Note: the PDK is modified. The flow below ran on IHP SG13G2 with a modified .lib file, in which the cells' delays, pin capacitances and power were randomly rescaled. The results are therefore not those of the original IHP SG13G2. The other PDK files (.lef, .gds, wire RC) are unchanged.

--- src/rtl/pc_sequencer.sv ---
`default_nettype none
// ============================================================================
// Module   : pc_sequencer
// Brief    : Fetch PC owner for the pipelined MIPS core. Picks the next PC
//            from PC+4, branch/jump targets, exception vector and EPC, and
//            buffers a redirect that arrives while the front end is stalled.
//            Optional macro PC_ADEL_CHECK_EN adds the fetch_adel output.
// Revision : 1.0 - initial release
// ============================================================================
module pc_sequencer #(
    parameter logic [31:0] RESET_PC   = 32'h0000_3000,
    parameter logic [31:0] EXC_VECTOR = 32'h0000_4180,
    parameter logic [31:0] TEXT_LO    = 32'h0000_3000,
    parameter logic [31:0] TEXT_HI    = 32'h0000_6FFC
) (
    input  logic        clk,
    input  logic        reset,
    input  logic        stall,
    input  logic        br_taken,
    input  logic [31:0] br_target,
    input  logic        jr_en,
    input  logic [31:0] jr_target,
    input  logic        exc_req,
    input  logic        eret_req,
    input  logic [31:0] epc,
    output logic [31:0] pc,
    output logic [31:0] pc4,
    output logic        redirect_pending
`ifdef PC_ADEL_CHECK_EN
    ,
    output logic        fetch_adel
`endif
);

    localparam logic c_RUN  = 1'b0;
    localparam logic c_PEND = 1'b1;

    logic        r_state;
    logic [31:0] r_pc;
    logic [31:0] r_pend_target;
    logic        w_redirect;
    logic [31:0] w_redirect_target;

    // br_target wins when both redirects are (illegally) raised together.
    assign w_redirect        = br_taken | jr_en;
    assign w_redirect_target = br_taken ? br_target : jr_target;

    always_ff @(posedge clk) begin
        if (reset) begin
            r_pc          <= RESET_PC;
            r_pend_target <= 32'h0;
            r_state       <= c_RUN;
        end else if (exc_req) begin
            r_pc    <= EXC_VECTOR;
            r_state <= c_RUN;
        end else if (eret_req) begin
            r_pc    <= epc;
            r_state <= c_RUN;
        end else if (stall) begin
            if (w_redirect) begin
                r_pend_target <= w_redirect_target;
                r_state       <= c_PEND;
            end
        end else if (r_state == c_PEND) begin
            // A fresh redirect on the release edge supersedes the buffered one.
            r_pc    <= w_redirect ? w_redirect_target : r_pend_target;
            r_state <= c_RUN;
        end else if (w_redirect) begin
            r_pc <= w_redirect_target;
        end else begin
            r_pc <= r_pc + 32'd4;
        end
    end

    assign pc               = r_pc;
    assign pc4              = r_pc + 32'd4;
    assign redirect_pending = (r_state == c_PEND);

`ifdef PC_ADEL_CHECK_EN
    assign fetch_adel = (r_pc[1:0] != 2'b00) || (r_pc < TEXT_LO) || (r_pc > TEXT_HI);
`else
    // Text bounds only matter for the address-error check.
    logic w_unused_text_bounds;
    assign w_unused_text_bounds = ^{TEXT_LO, TEXT_HI};
`endif

endmodule
`default_nettype wire

--- config.mk ---
export PLATFORM = ihp-sg13g2
export DESIGN_NAME = pc_sequencer
export DESIGN_NICKNAME = d
export VERILOG_FILES = /design/src/rtl/pc_sequencer.sv
export SDC_FILE = /design/constraint.sdc
export NUM_CORES = 1
export LEC_CHECK = 0
export BUFFER_PORTS_ARGS = -buffer_cell sg13g2_buf_2
export CAP_MARGIN = 30
export CORE_ASPECT_RATIO = 1.2
export CORE_MARGIN = 35
export CORE_UTILIZATION = 55
export DETAILED_ROUTE_END_ITERATION = 10
export LIB_FILES = /design/modified/sg13g2_stdcell_typ_1p20V_25C.lib
export PLACE_DENSITY = 0.88
export SETUP_SLACK_MARGIN = 0.05
export SLEW_MARGIN = 10
export SYNTH_ARGS = -nofsm -noshare
export SYNTH_HDL_FRONTEND = slang
export SYNTH_SLANG_ARGS = --single-unit
--- constraint.sdc ---
create_clock -name clk -period 3.3 [get_ports clk]
set_input_delay 0.66 -clock clk [delete_from_list [all_inputs] [get_ports clk]]
set_output_delay 0.66 -clock clk [all_outputs]
set_load 0.1 [all_outputs]
--- ihp-sg13g2_excerpts/config.mk ---
# Excerpt of ihp-sg13g2/config.mk
# The design's config.mk overrides what is set with ?=.
export DONT_USE_CELLS += \
sg13g2_lgcp_1 \
sg13g2_sighold \
sg13g2_slgcp_1 \
sg13g2_dfrbp_2
export CORE_MARGIN ?= 17.5
export PLACE_DENSITY ?= 0.65
export MIN_ROUTING_LAYER    ?= Metal2
export MAX_ROUTING_LAYER    ?= Metal5
--- ihp-sg13g2_excerpts/tech.lef ---
# Excerpt of ihp-sg13g2/lef/sg13g2_tech.lef
LAYER Metal2
  TYPE ROUTING ;
  DIRECTION VERTICAL ;
  PITCH 0.48 ;
  WIDTH 0.20 ;
END Metal2
LAYER Metal3
  TYPE ROUTING ;
  DIRECTION HORIZONTAL ;
  PITCH 0.42 ;
  WIDTH 0.20 ;
END Metal3
LAYER Metal4
  TYPE ROUTING ;
  DIRECTION VERTICAL ;
  PITCH 0.48 ;
  WIDTH 0.20 ;
END Metal4
LAYER Metal5
  TYPE ROUTING ;
  DIRECTION HORIZONTAL ;
  PITCH 0.42 ;
  WIDTH 0.20 ;
END Metal5
# Excerpt of ihp-sg13g2/lef/sg13g2_stdcell.lef
SITE CoreSite
  CLASS CORE ;
  SIZE 0.48 BY 3.78 ;
END CoreSite
--- ihp-sg13g2_excerpts/setRC.tcl ---
# Excerpt of ihp-sg13g2/setRC.tcl
# Resistance in kohm and capacitance in pF, per um of wire. Final timing uses extracted values instead.
set_layer_rc -layer Metal2 -resistance 2.53519E-03 -capacitance 1.69121E-04
set_layer_rc -layer Metal3 -resistance 1.54329E-03 -capacitance 1.82832E-04
set_layer_rc -layer Metal4 -resistance 6.31424E-04 -capacitance 1.66454E-04
set_layer_rc -layer Metal5 -resistance 6.84051E-04 -capacitance 8.57431E-05
set_wire_rc -signal -resistance 2.07259E-03 -capacitance 1.73072E-04
set_wire_rc -clock -resistance 2.48603E-03 -capacitance 1.44812E-04
--- ihp-sg13g2_excerpts/modified/cells.lib ---
/* modified .lib (not the original values) */
/* An excerpt, not the whole library; the values are the modified ones that the flow read. Cells:
   for some kinds of gate, the type with the most instances after synthesis of the first run. It
   also covers part of the worst setup path after layout of the first run. Delay tables are given
   for some arcs of that path, cut to the rows and columns near its slews and loads. Further tables
   are examples, with their first few index points only. Other cells, attributes and tables are
   omitted. */
/* /design/modified/sg13g2_stdcell_typ_1p20V_25C.lib (modified) */
library (sg13g2_stdcell_typ_1p20V_25C) {
  delay_model : table_lookup;
  capacitive_load_unit (1,pf);
  leakage_power_unit : "1pW";
  time_unit : "1ns";
  voltage_unit : "1V";
  input_threshold_pct_fall : 50;
  input_threshold_pct_rise : 50;
  nom_voltage : 1.2;
  output_threshold_pct_fall : 50;
  output_threshold_pct_rise : 50;
  slew_lower_threshold_pct_fall : 20;
  slew_lower_threshold_pct_rise : 20;
  slew_upper_threshold_pct_fall : 80;
  slew_upper_threshold_pct_rise : 80;
  power_lut_template (POWER_7x7ds1) {
    variable_1 : input_transition_time;
    variable_2 : total_output_net_capacitance;
  }
  lu_table_template (TIMING_DELAY_7x7ds1) {
    variable_1 : input_net_transition;
    variable_2 : total_output_net_capacitance;
  }
  power_lut_template (passive_POWER_7x1ds1) {
    variable_1 : input_transition_time;
  }
  cell (sg13g2_a21oi_1) {
    area : 9.072;
    cell_leakage_power : 75.5548;
    pin (Y) {
      direction : "output";
      function : "!((A1*A2)+B1)";
    }
    pin (A1) {
      direction : "input";
      capacitance : 0.00352629;
      rise_capacitance : 0.00349353;
      fall_capacitance : 0.00355905;
    }
    pin (A2) {
      direction : "input";
      capacitance : 0.0035679;
      rise_capacitance : 0.00362211;
      fall_capacitance : 0.0035137;
    }
    pin (B1) {
      direction : "input";
      capacitance : 0.0033676;
      rise_capacitance : 0.0034501;
      fall_capacitance : 0.00328511;
    }
  }
  cell (sg13g2_a21oi_2) {
    area : 14.5152;
    pin (Y) {
      direction : "output";
      function : "!((A1*A2)+B1)";
      timing () {
        related_pin : "A2";
        timing_sense : negative_unate;
        timing_type : combinational;
        cell_fall (TIMING_DELAY_7x7ds1) {
          index_1 ("0.0186, 0.0966");
          index_2 ("0.001, 0.0468");
          values ( \
            "0.0513136, 0.173785", \
            "0.0865626, 0.220893" \
          );
        }
      }
    }
    pin (A1) {
      direction : "input";
      capacitance : 0.00680126;
      rise_capacitance : 0.00673699;
      fall_capacitance : 0.00686551;
    }
    pin (A2) {
      direction : "input";
      capacitance : 0.00711393;
      rise_capacitance : 0.00722049;
      fall_capacitance : 0.00700736;
    }
    pin (B1) {
      direction : "input";
      capacitance : 0.00659893;
      rise_capacitance : 0.00676453;
      fall_capacitance : 0.00643332;
    }
  }
  cell (sg13g2_and2_1) {
    area : 9.072;
    cell_leakage_power : 169.26;
    pin (X) {
      direction : "output";
      function : "(A*B)";
    }
    pin (A) {
      direction : "input";
      capacitance : 0.00274596;
      rise_capacitance : 0.00274792;
      fall_capacitance : 0.002744;
    }
    pin (B) {
      direction : "input";
      capacitance : 0.00273901;
      rise_capacitance : 0.00279666;
      fall_capacitance : 0.00268136;
    }
  }
  cell (sg13g2_and4_2) {
    area : 16.3296;
    pin (X) {
      direction : "output";
      function : "(A*B*C*D)";
      timing () {
        related_pin : "B";
        timing_sense : positive_unate;
        timing_type : combinational;
        cell_rise (TIMING_DELAY_7x7ds1) {
          index_1 ("0.0186, 0.0966, 0.174, 0.3294");
          index_2 ("0.001, 0.0468, 0.078");
          values ( \
            "0.283643, 0.464755, 0.550841", \
            "0.339931, 0.520924, 0.607818", \
            "0.387764, 0.570807, 0.657883", \
            "0.465381, 0.654099, 0.74163" \
          );
        }
      }
    }
    pin (A) {
      direction : "input";
      capacitance : 0.00256356;
      rise_capacitance : 0.00255415;
      fall_capacitance : 0.00257299;
    }
    pin (B) {
      direction : "input";
      capacitance : 0.00269199;
      rise_capacitance : 0.00273426;
      fall_capacitance : 0.00264973;
    }
    pin (C) {
      direction : "input";
      capacitance : 0.00268962;
      rise_capacitance : 0.00274189;
      fall_capacitance : 0.00263735;
    }
    pin (D) {
      direction : "input";
      capacitance : 0.00269687;
      rise_capacitance : 0.0027593;
      fall_capacitance : 0.00263443;
    }
  }
  cell (sg13g2_buf_1) {
    area : 7.2576;
    cell_leakage_power : 140.103;
    pin (X) {
      direction : "output";
      function : "A";
      timing () {
        related_pin : "A";
        timing_sense : positive_unate;
        timing_type : combinational;
        cell_rise (TIMING_DELAY_7x7ds1) {
          index_1 ("0.174, 0.3294, 0.6408");
          index_2 ("0.001, 0.0234");
          values ( \
            "0.144265, 0.237383", \
            "0.184742, 0.281759", \
            "0.239158, 0.346121" \
          );
        }
      }
    }
    pin (A) {
      direction : "input";
      capacitance : 0.00239919;
      rise_capacitance : 0.00243029;
      fall_capacitance : 0.00236809;
    }
  }
  cell (sg13g2_buf_8) {
    area : 23.5872;
    pin (X) {
      direction : "output";
      function : "A";
      timing () {
        related_pin : "A";
        timing_sense : positive_unate;
        timing_type : combinational;
        cell_fall (TIMING_DELAY_7x7ds1) {
          index_1 ("0.0186, 0.0966, 0.174");
          index_2 ("0.001, 0.1872");
          values ( \
            "0.0876267, 0.178732", \
            "0.139275, 0.232062", \
            "0.173662, 0.269457" \
          );
        }
      }
    }
    pin (A) {
      direction : "input";
      capacitance : 0.00907973;
      rise_capacitance : 0.00923138;
      fall_capacitance : 0.00892808;
    }
  }
  cell (sg13g2_dfrbpq_1) {
    area : 48.9888;
    cell_leakage_power : 403.308;
    pin (Q) {
      direction : "output";
      function : "IQ";
    }
    pin (CLK) {
      direction : "input";
      capacitance : 0.00271429;
      rise_capacitance : 0.00290996;
      fall_capacitance : 0.002486;
      internal_power () {
        rise_power (passive_POWER_7x1ds1) {
          index_1 ("0.0186, 0.0966");
          values ( \
            "0.0143608, 0.0138587" \
          );
        }
      }
    }
    pin (D) {
      direction : "input";
      capacitance : 0.00139123;
      rise_capacitance : 0.00138134;
      fall_capacitance : 0.00140113;
    }
    pin (RESET_B) {
      direction : "input";
      capacitance : 0.00498493;
      rise_capacitance : 0.00499466;
      fall_capacitance : 0.00497681;
    }
    ff (IQ,IQN) {
      clear : "RESET_B'";
      clocked_on : "CLK";
      next_state : "D";
    }
  }
  cell (sg13g2_dfrbpq_2) {
    area : 50.8032;
    pin (Q) {
      direction : "output";
      function : "IQ";
      timing () {
        related_pin : "CLK";
        timing_sense : non_unate;
        timing_type : rising_edge;
        cell_rise (TIMING_DELAY_7x7ds1) {
          index_1 ("0.0186, 0.0966");
          index_2 ("0.001, 0.0468");
          values ( \
            "0.294763, 0.421071", \
            "0.360849, 0.487142" \
          );
        }
      }
    }
    pin (CLK) {
      direction : "input";
      capacitance : 0.00272348;
      rise_capacitance : 0.00291949;
      fall_capacitance : 0.0024948;
    }
    pin (D) {
      direction : "input";
      capacitance : 0.00139481;
      rise_capacitance : 0.00138506;
      fall_capacitance : 0.00140458;
    }
    pin (RESET_B) {
      direction : "input";
      capacitance : 0.00502811;
      rise_capacitance : 0.00503826;
      fall_capacitance : 0.00501965;
    }
    ff (IQ,IQN) {
      clear : "RESET_B'";
      clocked_on : "CLK";
      next_state : "D";
    }
  }
  cell (sg13g2_inv_1) {
    area : 5.4432;
    cell_leakage_power : 83.7943;
    pin (Y) {
      direction : "output";
      function : "!(A)";
      timing () {
        related_pin : "A";
        timing_sense : negative_unate;
        timing_type : combinational;
        cell_rise (TIMING_DELAY_7x7ds1) {
          index_1 ("0.0186, 0.0966, 0.174");
          index_2 ("0.001, 0.0234, 0.039");
          values ( \
            "0.0252946, 0.104423, 0.157609", \
            "0.0489951, 0.156676, 0.211981", \
            "0.0608349, 0.198067, 0.259822" \
          );
        }
      }
    }
    pin (A) {
      direction : "input";
      capacitance : 0.0025807;
      rise_capacitance : 0.00262728;
      fall_capacitance : 0.00253414;
    }
  }
  cell (sg13g2_mux2_1) {
    area : 18.144;
    cell_leakage_power : 295.607;
    pin (X) {
      direction : "output";
      function : "(!S*A0)+(S*A1)";
      timing () {
        related_pin : "A0";
        timing_sense : positive_unate;
        timing_type : combinational;
        cell_rise (TIMING_DELAY_7x7ds1) {
          index_1 ("0.0186, 0.0966");
          index_2 ("0.001, 0.0234, 0.039");
          values ( \
            "0.122087, 0.231219, 0.299815", \
            "0.176967, 0.286613, 0.355359" \
          );
        }
      }
    }
    pin (A0) {
      direction : "input";
      capacitance : 0.00222444;
      rise_capacitance : 0.00225841;
      fall_capacitance : 0.00219046;
    }
    pin (A1) {
      direction : "input";
      capacitance : 0.00230769;
      rise_capacitance : 0.00234152;
      fall_capacitance : 0.00227386;
    }
    pin (S) {
      direction : "input";
      capacitance : 0.00404025;
      rise_capacitance : 0.00407727;
      fall_capacitance : 0.00400322;
    }
  }
  cell (sg13g2_nand2_1) {
    area : 7.2576;
    cell_leakage_power : 54.4346;
    pin (Y) {
      direction : "output";
      function : "!(A*B)";
      timing () {
        related_pin : "A";
        timing_sense : negative_unate;
        timing_type : combinational;
        cell_rise (TIMING_DELAY_7x7ds1) {
          index_1 ("0.0186, 0.0966");
          index_2 ("0.001, 0.0234");
          values ( \
            "0.0283975, 0.108575", \
            "0.054632, 0.161891" \
          );
        }
      }
    }
    pin (A) {
      direction : "input";
      capacitance : 0.00308795;
      rise_capacitance : 0.00313257;
      fall_capacitance : 0.00304332;
    }
    pin (B) {
      direction : "input";
      capacitance : 0.00318659;
      rise_capacitance : 0.00331275;
      fall_capacitance : 0.00306041;
    }
  }
  cell (sg13g2_nor2_1) {
    area : 7.2576;
    cell_leakage_power : 116.922;
    pin (Y) {
      direction : "output";
      function : "!(A+B)";
      timing () {
        related_pin : "A";
        timing_sense : negative_unate;
        timing_type : combinational;
        cell_rise (TIMING_DELAY_7x7ds1) {
          index_1 ("0.0186, 0.0966");
          index_2 ("0.001, 0.0234, 0.039");
          values ( \
            "0.0725699, 0.299146, 0.454464", \
            "0.113506, 0.352989, 0.508829" \
          );
        }
      }
      internal_power () {
        related_pin : "B";
        rise_power (POWER_7x7ds1) {
          index_1 ("0.0186, 0.0966");
          index_2 ("0.001, 0.0234, 0.039");
          values ( \
            "0.00281261, 0.00333868, 0.00334184", \
            "0.00270757, 0.00301975, 0.00306447" \
          );
        }
      }
    }
    pin (A) {
      direction : "input";
      capacitance : 0.00279743;
      rise_capacitance : 0.00277121;
      fall_capacitance : 0.00282365;
    }
    pin (B) {
      direction : "input";
      capacitance : 0.00268554;
      rise_capacitance : 0.00275335;
      fall_capacitance : 0.00261771;
    }
  }
  cell (sg13g2_o21ai_1) {
    area : 9.072;
    cell_leakage_power : 138.038;
    pin (Y) {
      direction : "output";
      function : "!((A1+A2)*B1)";
      timing () {
        related_pin : "A1";
        timing_sense : negative_unate;
        timing_type : combinational;
        cell_rise (TIMING_DELAY_7x7ds1) {
          index_1 ("0.0186, 0.0966");
          index_2 ("0.001, 0.0234, 0.039");
          values ( \
            "0.0761993, 0.254935, 0.377322", \
            "0.108697, 0.291876, 0.414586" \
          );
        }
      }
      internal_power () {
        related_pin : "B1";
        rise_power (POWER_7x7ds1) {
          index_1 ("0.0186, 0.0966, 0.174");
          index_2 ("0.001, 0.0234, 0.039");
          values ( \
            "0.00269278, 0.00350936, 0.00349724", \
            "0.00244892, 0.00313407, 0.00319603", \
            "0.00268468, 0.00290406, 0.00312087" \
          );
        }
      }
    }
    pin (A1) {
      direction : "input";
      capacitance : 0.00387728;
      rise_capacitance : 0.00398381;
      fall_capacitance : 0.00377076;
    }
    pin (A2) {
      direction : "input";
      capacitance : 0.00384169;
      rise_capacitance : 0.00405667;
      fall_capacitance : 0.00362671;
    }
    pin (B1) {
      direction : "input";
      capacitance : 0.00369107;
      rise_capacitance : 0.00379456;
      fall_capacitance : 0.00358759;
    }
  }
  cell (sg13g2_or2_1) {
    area : 9.072;
    cell_leakage_power : 96.5118;
    pin (X) {
      direction : "output";
      function : "(A+B)";
      timing () {
        related_pin : "A";
        timing_sense : positive_unate;
        timing_type : combinational;
        cell_fall (TIMING_DELAY_7x7ds1) {
          index_1 ("0.0186, 0.0966");
          index_2 ("0.001, 0.0234, 0.039");
          values ( \
            "0.164129, 0.278556, 0.342325", \
            "0.216096, 0.331978, 0.395804" \
          );
        }
      }
    }
    pin (A) {
      direction : "input";
      capacitance : 0.00190094;
      rise_capacitance : 0.00189366;
      fall_capacitance : 0.00190821;
    }
    pin (B) {
      direction : "input";
      capacitance : 0.00176878;
      rise_capacitance : 0.0018087;
      fall_capacitance : 0.00172886;
    }
  }
  cell (sg13g2_tiehi) {
    area : 7.2576;
    cell_leakage_power : 50.5175;
    pin (L_HI) {
      direction : "output";
      function : "1";
    }
  }
  cell (sg13g2_xnor2_1) {
    area : 14.5152;
    cell_leakage_power : 167.5;
    pin (Y) {
      direction : "output";
      function : "!(A^B)";
      timing () {
        related_pin : "A";
        timing_sense : non_unate;
        timing_type : combinational;
        cell_rise (TIMING_DELAY_7x7ds1) {
          index_1 ("0.0186, 0.0966");
          index_2 ("0.001, 0.0234, 0.039");
          values ( \
            "0.0598357, 0.205057, 0.303982", \
            "0.0901316, 0.240441, 0.339767" \
          );
        }
      }
    }
    pin (A) {
      direction : "input";
      capacitance : 0.00477852;
      rise_capacitance : 0.00480673;
      fall_capacitance : 0.00475031;
    }
    pin (B) {
      direction : "input";
      capacitance : 0.00432506;
      rise_capacitance : 0.00434317;
      fall_capacitance : 0.00430696;
    }
  }
}
The following results are with the modified .lib, not the original.
Yosys cells after proc, flatten, opt, wreduce, memory -nomap -nowiden
Cells that the tools add are included.

storage, ports and cells
  register bits = 65
  bits of input ports = 103
  output and inout bits = 65
  logic and storage cells = 21

operators by class
  $add $sub $neg = 1
  equal/unequal tests = 2
  mux-type cells = 7
  bitwise gates (word level) = 4
  reductions and logical operators = 3

operators with widths
  cell                                                             count
  32-bit 2-to-1 mux                                                6
  32-bit by 3-bit adder with 32-bit output, second input constant  1
  15-bit 2-to-1 mux                                                1
  4-bit OR reduction                                               1
  3-bit by 1-bit != test with 1-bit output, second input constant  1
  1-bit NOT                                                        3
  3-bit AND reduction                                              1
  2-bit by 1-bit != test with 1-bit output, second input constant  1
  2-bit OR reduction                                               1
  1-bit OR                                                         1

Logic depth before layout (Yosys ltp)
Gate-level depths: netlist of the first run.

  word-level depth = 6
  depth in mapped cells = 9
  gate-level depth less buffers = 5

Worst setup path before layout of the first run
Ideal clock, no wire load.

  kind = register to output
  start = register r_pc[7] (netlist: pc[7])
  end = output pc4[19]
  arrival = 3.210 ns
  required time = 2.640 ns
  setup slack = -0.570 ns
  stages on the path, launching flop included = 7
  buffers on the path = 2
  cells stage by stage = dfrbpq_1 > and4_2 > buf_8 > and4_2 > buf_1 > and2_1 > xor2_1

on the way
  word-level cells in the longest chain between the ends = 1

RTL lines
  element                                   RTL line  text
  start: declaration                        39        logic [31:0] r_pc;
  start signal: assignment                  57        r_pc <= epc;
  start signal: assignment                  66        r_pc <= w_redirect ? w_redirect_target : r_pend_target;
  start signal: assignment                  69        r_pc <= w_redirect_target;
  32-bit by 3-bit adder with 32-bit output  76        assign pc4 = r_pc + 32'd4;
  end: declaration                          27        output logic [31:0] pc4,

Every way passes these cells.

Worst setup path in the final report of the first run
  start = register r_pc[2] (netlist: pc[2])
  end = output pc4[18]

Same word-level chain as after synthesis.

The excerpt's cells in the synthesized netlist of the first run
instances and area
  library cell                   count  area of all instances (um^2)
  nor2_1                         83     602.4
  dfrbpq_1                       65     3184.3
  o21ai_1                        63     571.5
  nand2_1                        59     428.2
  a21oi_1                        43     390.1
  buf_1                          42     304.8
  inv_1                          32     174.2
  mux2_1                         27     489.9
  xnor2_1                        19     275.8
  and2_1                         16     145.2
  or2_1                          9      81.6
  and4_2                         4      65.3
  buf_8                          3      70.8
  tiehi                          1      7.3
  types not in the excerpt (22)  230    2487.1
  total                          696    9278.4

Cell delays on the worst setup path of the routed design of the first run
With extracted wires. A load is pins plus wire; the timer also models wire resistance, so a delay can differ from the table's value at that load.

start of the path
  kind = register to output
  launch clock arrival = 0.5091 ns

arcs
  library cell  timing arc  transitions   wire delay to the input (ns)  slew at the input (ns)  output load (pF)  cell delay (ns)  arrival at the output (ns)
  dfrbpq_2      CLK -> Q    rise -> rise  0.0000                        0.0509                  0.0195            0.3731           0.8821
  and4_2        B -> X      rise -> rise  0.0001                        0.0914                  0.0409            0.4928           1.3750
  and4_2        B -> X      rise -> rise  0.0015                        0.2166                  0.0294            0.5231           1.8997
  buf_1         A -> X      rise -> rise  0.0006                        0.1804                  0.0090            0.1794           2.0796
  a21oi_2       A2 -> Y     rise -> fall  0.0001                        0.0693                  0.0091            0.0972           2.1768
  or2_1         A -> X      fall -> fall  0.0001                        0.0927                  0.0100            0.2602           2.4371
  buf_8         A -> X      fall -> fall  0.0001                        0.0855                  0.1046            0.1816           2.6188

at the end point
  arrival = 2.6213 ns
  required time = 2.6400 ns
  setup slack = 0.0187 ns

The following results are with the modified .lib, not the original.
==> results.sh, run 1 <==
export IMPL_status="finished, violations left"
export IMPL_violations="max-fanout violations"
export IMPL_power_density_mw_per_mm2=208
export IMPL_cts_root_buf="buf_4"
export IMPL_r2r_slack_ns=0.80
export IMPL_path_max_fanout=7
export IMPL_worst_ep_arrival_time_ns=2.62
export IMPL_path_cells="and4_2 -> and4_2 -> buf_1 -> a21oi_2 -> or2_1 -> buf_8"
export IMPL_post_synth_top_count_cell="nor2_1"
export IMPL_track_usage=0.0999
export IMPL_seq_area_frac_synth=0.343
export IMPL_clk_latency_ns=0.51
export IMPL_regArea_mm2=0.00323
export IMPL_slew_headroom=0.779
export IMPL_place_area_mm2=0.0113
export IMPL_grt_max_degree=17
export IMPL_taps=0
export IMPL_synthCells=696
export IMPL_finalWirelength_um=32700
export IMPL_fmax_ghz=0.305
export IMPL_yosys_top_cells_area="dfrbpq_1 (34%), nor2_1 (6.5%), o21ai_1 (6.2%), mux2_1 (5.3%), nor3_1 (4.9%)"
export IMPL_synth_ff_type="dfrbpq_1"
export IMPL_grt_overflow=0
export IMPL_fillers=697
export IMPL_reg2reg_depth=10
export IMPL_cpMostUsedCell="and4_2"
export IMPL_period_needed_ns=3.28
export IMPL_cp_slowest_stage_delay_ns=0.52
export IMPL_cp_depth=6
export IMPL_post_route_period_util=0.994
export IMPL_postCtsHoldBufs=0
export IMPL_drt_pass1_iter_count=6
export IMPL_worst_pin_slew_ns=0.554
export IMPL_ys_types=36
export IMPL_path_buf_inv=2
export IMPL_wl_metal3_um=13000
export IMPL_area_growth_syn_to_layout_pct=35.3
export IMPL_yosysTopAreaCell="dfrbpq_1"
export IMPL_timing_critical_path_required_ns=2.64
export IMPL_vias=6550
export IMPL_hold_depth=3
export IMPL_wl_metal4_um=3300
export IMPL_critPathKind="flip-flop to output port"
export IMPL_finalMaxSlewViolations=0
export IMPL_cts_max_path_buffers=2
export IMPL_coreArea_mm2=0.0161
export IMPL_netlist_top_cells_count="nor2_1 (83), dfrbpq_1 (65), o21ai_1 (63), nand2_1 (59), nor3_1 (50)"
export IMPL_drc=0
export IMPL_first_iter_violations=586
export IMPL_dp_hpwl_um=25700
export IMPL_p_leak_nw=305
export IMPL_syn_area_mm2=0.00928
export IMPL_post_place_ws_ns=0.275
export IMPL_antenna_found_initial=0
export IMPL_skew_ns=0.0105
export IMPL_grt_pass1_wl_um=44300
export IMPL_n_antenna_cell=0
export IMPL_ys_warn_count=1
export IMPL_rows=36
export IMPL_clk_pin_slew_ns=0.05
export IMPL_nets=1109
export IMPL_die_h_um=212
export IMPL_hold_viol=0
export IMPL_drive_gt1_frac=0.256
export IMPL_dieArea_mm2=0.0400
export IMPL_wl_per_cell_um=32.1
export IMPL_h_tree_depth=4
export IMPL_tns_ns=0
export IMPL_crit_path_start_kind="flip-flop"
export IMPL_synth_top_area_frac=0.343
export IMPL_cts_buffers=17
export IMPL_start_util=0.577
export IMPL_via_per_inst=6.43
export IMPL_multiInputGateArea_mm2=0.00545
export IMPL_ant_nets=0
export IMPL_worst_setup_path_end_kind="output port"
export IMPL_gp_congestion=0.579
export IMPL_boundaryPins=168
export IMPL_setup_slack_ns=0.0187
export IMPL_cpLargestDelayFamily="simple AND/OR/NAND/NOR gates"
export IMPL_cts_tree="done"
export IMPL_drv_fanout=1
export IMPL_synth_seq_cells=65
export IMPL_vdd_drop_max_uv=6820
export IMPL_io_buffers=167
export IMPL_clock_sinks=65
export IMPL_rsz0062_at_grt="true"
export IMPL_grt_pass1_vias=5894
export IMPL_metal2Wirelength_um=16300
export IMPL_syn_area_per_cell_um2=13.3
export IMPL_cap_violations=0
export IMPL_hold_class="input port to flip-flop"
export IMPL_die_w_um=189
export IMPL_finalSetupViolations=0
export IMPL_final_area_mm2=0.0126
export IMPL_cp_slowest_cell="and4_2"
-- worst reg2reg max path, stage by stage (launching register included) --
cell and delay, ns:
dfrbpq_2 0.39, and4_2 0.47, buf_1 0.16, nand3_1 0.13
buf_4 0.20, nor3_2 0.23, buf_1 0.18, buf_1 0.11
buf_1 0.14, nand4_1 0.17, nand3_1 0.11
-- report_power, final --
| group | switching (mW) | internal, mW | total [mW] |
|---|---|---|---|
| Sequential | 0.0231 | 1.44 | 1.46 |
| Clock | 0.252 | 0.404 | 0.657 |
| Combinational | 0.331 | 0.158 | 0.489 |
-- worst paths after layout --
kind / end / start
setup / recovery: pc4[18] / pc[2]$_SDFFE_PP0P_
setup reg to reg: pc[24]$_SDFFE_PP0P_ / pc[9]$_SDFFE_PP0P_
hold / removal: pc[5]$_SDFFE_PP0P_ / epc[5]
hold reg to reg: r_pend_target[14]$_SDFFE_PP0P_ / r_pend_target[14]$_SDFFE_PP0P_
-- through the flow --
step | power [mW] | hold WS [ns] | cells | util
5_1_grt | 2.68 | 0.369 | 1019 | 0.781
6_report | 2.61 | 0.416 | 1019 | 0.781
4_1_cts | 2.58 | 0.394 | 981 | 0.749
3_3_place_gp | 1.93 | 0.494 | 930 | 0.700
3_5_place_dp | 1.94 | 0.518 | 930 | 0.700
2_1_floorplan | 1.80 | 0.468 | 760 | -
-- state kept, by name (all words and copies together), names as in the netlist --
signal            flops
pc                   32
r_pend_target        32
redirect_pending      1
-- cell families (layout without fill, tap and decap cells) --
group	count (synthesis)	count (layout)	share of synthesized area
compound gates	143	143	0.156
mux	27	27	0.0528
simple gates	342	342	0.330
buf+inv	94	353	0.0794
other cells	1	65	0.000782
xor+xnor	24	24	0.0375
flops	65	65	0.343
-- cells in the final DEF, fill, tap and decap left out, types with 7 or more instances in the layout --
master      n
tiehi      65
nor2b_1     9
nand2b_1   31
nand3_1    23
nand4_1    20
nor3_1     43
inv_1      30
o21ai_1    63
a221oi_1   20
dfrbpq_1   42
buf_1     113
and2_1     15
a21oi_1    42
a22oi_1    11
mux2_1     27
nand2_1    58
and3_1      8
nand3b_1    9
buf_8      34
or2_1       8
and4_2      7
nor2_1     82
buf_2     168
dfrbpq_2   23
nor3_2      9
xnor2_1    19
-- final cells by class --
cell class	count	share of cell area
inverter	32	0.0142
tie	65	0.0376
multi-input combinational	536	0.434
timing repair buffer	289	0.215
clock buffer	32	0.0421
sequential	65	0.257
-- metal layers --
metal	track usage	part of all wire
Metal5	0	0.0024
Metal4	0.00315	0.10
Metal2	0.261	0.50
Metal3	0.148	0.40
-- timing repair --
action | 4_1_cts | 5_1_grt
pin swaps | 12 | 28
resized for setup | 18 | 35
cloned | 0 | 0
setup buffers | 19 | 38
endpoints found under the setup margin | 19 | 21
(Power assumes the default switching activity.)
==> inputs of run 2 (changes only) <==
--- a/config.mk
+++ b/config.mk
@@ -13,6 +13,7 @@
 export DETAILED_ROUTE_END_ITERATION = 10
 export LIB_FILES = /design/modified/sg13g2_stdcell_typ_1p20V_25C.lib
 export PLACE_DENSITY = 0.88
+export RECOVER_POWER = 100
 export SETUP_SLACK_MARGIN = 0.05
 export SLEW_MARGIN = 10
 export SYNTH_ARGS = -nofsm -noshare
The following results are with the modified .lib, not the original.
==> run 2 against run 1 <==
  * The run still ends with max-fanout violations unresolved
  * Clock power about the same
  * Setup slack better by 0.0048 ns
  * Sequential power about the same
  * Non-clock buffer count unchanged
  * Fmax up 0.15%
  * Critical path type unchanged
  * Largest cell class unchanged
  * Highest routed layer unchanged
==> results.sh, run 2 (same netlist as run 1, synthesis figures left out) <==
export IMPL_status="finished, violations left"
export IMPL_violations="max-fanout violations"
export IMPL_hold_class="input port to flip-flop"
export IMPL_finalSetupViolations=0
export IMPL_via_per_inst=6.41
export IMPL_dieArea_mm2=0.0400
export IMPL_track_usage=0.0999
export IMPL_post_route_period_util=0.993
export IMPL_drc=0
export IMPL_placed_cells=930
export IMPL_final_common_cell="buf_2"
export IMPL_hold_depth=3
export IMPL_path_cells="and4_2 -> and4_2 -> buf_1 -> a21oi_2 -> or2_1 -> buf_8"
export IMPL_reg2reg_to="pc[24]$_SDFFE_PP0P_"
export IMPL_rows=36
export IMPL_slew_headroom=0.750
export IMPL_rsz0062_at_grt="true"
export IMPL_setup_slack_ns=0.0235
export IMPL_timing_critical_path_required_ns=2.64
export IMPL_n_antenna_cell=0
export IMPL_pwr_share_seq=0.562
export IMPL_min_from="epc[5]"
export IMPL_taps=0
export IMPL_cap_violations=0
export IMPL_first_iter_violations=562
export IMPL_swShare=0.232
export IMPL_skew_ns=0.0110
export IMPL_coreArea_mm2=0.0161
export IMPL_postCtsHoldBufs=0
export IMPL_fin_cells=1019
export IMPL_die_h_um=212
export IMPL_min_to="pc[5]$_SDFFE_PP0P_"
export IMPL_fillers=702
export IMPL_cts_max_path_buffers=2
export IMPL_clk_latency_ns=0.51
export IMPL_worstReg2RegStart="pc[9]$_SDFFE_PP0P_"
export IMPL_nets=1109
export IMPL_p_int_mw=2.00
export IMPL_start_util=0.577
export IMPL_clock_power_share=0.251
export IMPL_r2r_slack_ns=0.82
export IMPL_worst_ep_arrival_time_ns=2.62
export IMPL_finalMaxSlewViolations=0
export IMPL_wl_per_cell_um=32.0
export IMPL_cp_slowest_stage_delay_ns=0.53
export IMPL_dp_hpwl_um=25700
export IMPL_period_needed_ns=3.28
export IMPL_final_cell_mix="buf_2 (160), buf_1 (121), nor2_1 (83)"
export IMPL_power_density_mw_per_mm2=208
export IMPL_utilization=0.780
export IMPL_cts_tree="done"
export IMPL_clock_sinks=65
export IMPL_drive_gt1_frac=0.247
export IMPL_startpoint="pc[2]$_SDFFE_PP0P_"
export IMPL_gp_congestion=0.579
export IMPL_grt_pass1_vias=5894
export IMPL_vdd_drop_max_uv=6810
export IMPL_clk_pin_slew_ns=0.05
export IMPL_grt_max_degree=17
export IMPL_cpMostUsedCell="and4_2"
export IMPL_grt_overflow=0
export IMPL_drt_pass1_iter_count=4
export IMPL_worst_setup_path_end_kind="output port"
export IMPL_area_growth_syn_to_layout_pct=35.1
export IMPL_p_comb_frac=0.187
export IMPL_vias=6534
export IMPL_grt_pass1_wl_um=44300
export IMPL_die_w_um=189
export IMPL_io_buffers=167
export IMPL_reg2reg_depth=10
export IMPL_switchingPower_mw=0.605
export IMPL_worst_pin_slew_ns=0.626
export IMPL_critPathKind="flip-flop to output port"
export IMPL_ant_nets=0
export IMPL_path_max_fanout=7
export IMPL_crit_path_start_kind="flip-flop"
export IMPL_boundaryPins=168
export IMPL_cts_buffers=17
export IMPL_p_leak_nw=305
export IMPL_h_tree_depth=4
export IMPL_hold_viol=0
export IMPL_fmax_ghz=0.305
export IMPL_antenna_found_initial=0
export IMPL_finalWirelength_um=32600
export IMPL_cts_root_buf="buf_4"
export IMPL_post_place_ws_ns=0.275
export IMPL_cp_slowest_cell="and4_2"
export IMPL_drv_fanout=1
## run 2: worst max path at each step
| stage | depth (start not counted) | to | slack [ns] |
|---|---|---|---|
| 2_1_floorplan | 6 | pc4[29] | -0.10 |
| 5_1_grt | 7 | pc4[26] | -0.13 |
| 6_report | 6 | pc4[18] | 0.02 |
| 4_1_cts | 7 | pc4[26] | 0.02 |
| 3_3_place_gp | 5 | pc4[19] | 0.38 |
| 3_5_place_dp | 5 | pc4[26] | 0.27 |
## run 2: power by group through the flow
stage	clock [mW]	sequential (mW)	combinational, mW
after global routing	0.699	1.47	0.515
final	0.655	1.46	0.488
after CTS	0.659	1.47	0.456
after global placement	0	1.49	0.440
after floorplan	0	1.55	0.250
after detailed placement	0	1.49	0.447
## run 2: what timing repair did
item,in CTS,in global routing
gates cloned,0,0
gates resized for setup,18,35
setup buffers,19,38
pin swaps,12,28
setup endpoints to repair,19,21
## run 2: routing by layer
layer   vias to the layer above  track usage  routed length, um
Metal5                        -            0                 78
Metal4                       12      0.00315               3290
Metal3                      505        0.148              13000
Metal2                     2984        0.261              16300
Metal1                     3033            -                  -
## run 2: layout make-up
cell class                 instances  area, um2  share of cell area
inverter                          32        178              0.0142
timing repair buffer             289       2690               0.215
clock buffer                      32        528              0.0421
sequential                        65       3230               0.257
tie                               65        472              0.0376
multi-input combinational        536       5440               0.434
## run 2: critical path, delay by kind of cell, from the launching register on
family          cells  cell delay (ns)
simple gates        3             1.27
flops               1             0.37
buf+inv             2             0.36
compound gates      1             0.10
## run 2: metrics by stage
step | total power [mW] | TNS (ns) | area, um2 | hold WS [ns]
finish | 2.61 | 0 | 12500 | 0.412
global route | 2.68 | -0.803 | 12500 | 0.369
CTS | 2.58 | 0 | 12000 | 0.394
detailed placement | 1.94 | 0 | 11300 | 0.518
global placement | 1.93 | 0 | 11300 | 0.494
floorplan | 1.80 | -0.354 | 9850 | 0.468
==> inputs of run 3 (changes only) <==
==> constraint.sdc (replaced) <==
create_clock -name clk -period 3.3 [get_ports clk]
set_input_delay 0.66 -clock clk [delete_from_list [all_inputs] [get_ports clk]]
set_output_delay 0.66 -clock clk [all_outputs]
set_load 0.02 [all_outputs]
The following results are with the modified .lib, not the original.
==> run 3 against run 2 <==
  * The run ends with max-fanout violations, negative setup slack unresolved
  * Clock power is 1% higher
  * Sequential cell count stayed put
  * Combinational power is 28% lower
  * Worst hold slack better by 0.00082 ns
  * Core utilization is 1.7 points lower
  * Largest cell class unchanged
==> results.sh, run 3 (same netlist as run 1, synthesis figures left out) <==
export IMPL_h_tree_depth=4
export IMPL_path_max_fanout=6
export IMPL_gp_congestion=0.607
export IMPL_status="finished, violations left"
export IMPL_io_buffers=167
export IMPL_taps=0
export IMPL_cts_tree="done"
export IMPL_cts_root_buf="buf_4"
export IMPL_post_route_period_util=1.02
export IMPL_place_area_mm2=0.0112
export IMPL_fin_cells=1013
export IMPL_crit_path_start_kind="flip-flop"
export IMPL_worst_pin_slew_ns=0.568
export IMPL_cts_buffers=17
export IMPL_setup_slack_ns=-0.0823
export IMPL_ant_nets=0
export IMPL_vdd_drop_max_uv=5060
export IMPL_period_needed_ns=3.38
export IMPL_rsz0062_at_grt="true"
export IMPL_grt_overflow=0
export IMPL_drc=0
export IMPL_fillers=691
export IMPL_finalWirelength_um=33200
export IMPL_clk_latency_ns=0.51
export IMPL_finalMaxSlewViolations=0
export IMPL_finalSetupViolations=4
export IMPL_skew_ns=0.00685
export IMPL_regArea_mm2=0.00322
export IMPL_p_leak_nw=312
export IMPL_final_common_cell="buf_2"
export IMPL_rows=36
export IMPL_boundaryPins=168
export IMPL_clock_sinks=65
export IMPL_final_cell_mix="buf_2 (186), buf_1 (106), nor2_1 (82)"
export IMPL_final_area_mm2=0.0123
export IMPL_coreArea_mm2=0.0161
export IMPL_critPathKind="flip-flop to output port"
export IMPL_cts_max_path_buffers=2
export IMPL_via_per_inst=6.61
export IMPL_die_h_um=212
export IMPL_grt_max_degree=17
export IMPL_worst_ep_arrival_time_ns=2.72
export IMPL_start_util=0.577
export IMPL_vias=6696
export IMPL_slew_headroom=0.774
export IMPL_post_place_ws_ns=0.425
export IMPL_n_antenna_cell=0
export IMPL_drv_fanout=1
export IMPL_die_w_um=189
export IMPL_fmax_ghz=0.296
export IMPL_drt_pass1_iter_count=5
export IMPL_hold_class="input port to flip-flop"
export IMPL_area_growth_syn_to_layout_pct=32.1
export IMPL_drive_gt1_frac=0.252
export IMPL_metal2Wirelength_um=15700
export IMPL_first_iter_violations=841
export IMPL_clk_pin_slew_ns=0.05
export IMPL_worst_setup_path_end_kind="output port"
export IMPL_placed_cells=932
export IMPL_wl_per_cell_um=32.8
export IMPL_multiInputGateArea_mm2=0.00543
export IMPL_timing_critical_path_required_ns=2.64
export IMPL_power_density_mw_per_mm2=202
export IMPL_grt_pass1_vias=6002
export IMPL_antenna_found_initial=0
export IMPL_hold_viol=0
export IMPL_dp_hpwl_um=25800
export IMPL_grt_pass1_wl_um=45900
export IMPL_violations="max-fanout violations, negative setup slack"
export IMPL_dieArea_mm2=0.0400
export IMPL_nets=1103
export IMPL_wl_metal3_um=13400
export IMPL_track_usage=0.102
export IMPL_cap_violations=0
export IMPL_wl_metal4_um=4070
-- run 3: area by class of cell --
class	count	share of cell area
Timing Repair Buffer	283	0.199
Clock buffer	32	0.0431
Multi-Input combinational cell	536	0.443
Inverter	32	0.0142
Sequential cell	65	0.263
Tie cell	65	0.0385
-- run 3: what timing repair did --
item | 4_1_cts | 5_1_grt
setup buffers | 13 | 36
setup endpoints to repair | 17 | 19
resized for setup | 9 | 30
pin swaps | 8 | 20
hold buffers | 0 | 0
gates cloned | 0 | 0
-- run 3: critical path, cell delays in order (launching register included) --
cell and delay, ns:
dfrbpq_2 0.37, and4_2 0.48, buf_1 0.21, and4_2 0.47, buf_8 0.18, a21oi_1 0.10
or2_1 0.24, buf_2 0.16
-- run 3: worst paths after layout --
path,startpoint,to,slack (ns),depth (start not counted)
setup reg to reg,pc[10]$_SDFFE_PP0P_,pc[28]$_SDFFE_PP0P_,0.88,6
hold reg to reg,r_pend_target[4]$_SDFFE_PP0P_,r_pend_target[4]$_SDFFE_PP0P_,0.54,2
hold / removal,epc[5],pc[5]$_SDFFE_PP0P_,0.41,3
setup / recovery,pc[3]$_SDFFE_PP0P_,pc4[18],-0.08,7
-- run 3: metal layers --
layer / vias to the layer above / part of all wire / global-route usage
Metal1: 3021 / - / -
Metal2: 3076 / 0.47 / 0.268
Metal3: 592 / 0.40 / 0.148
Metal4: 7 / 0.12 / 0.00814
Metal5: - / 0.0012 / 0
-- run 3: metrics by stage --
step                      power [mW]  setup TNS, ns  hold WS [ns]  utilization
final                           2.48         -0.178         0.413        0.763
after global routing            2.54         -0.747         0.387        0.763
after CTS                       2.45              0         0.394        0.739
after detailed placement        1.81              0         0.509        0.696
after global placement          1.80              0         0.491        0.696
after floorplan                 1.67              0         0.468            -
-- run 3: power breakdown --
part	internal (mW)	switching (mW)	total, mW
registers	1.44	0.0243	1.46
logic	0.143	0.207	0.350
clock network	0.404	0.258	0.662
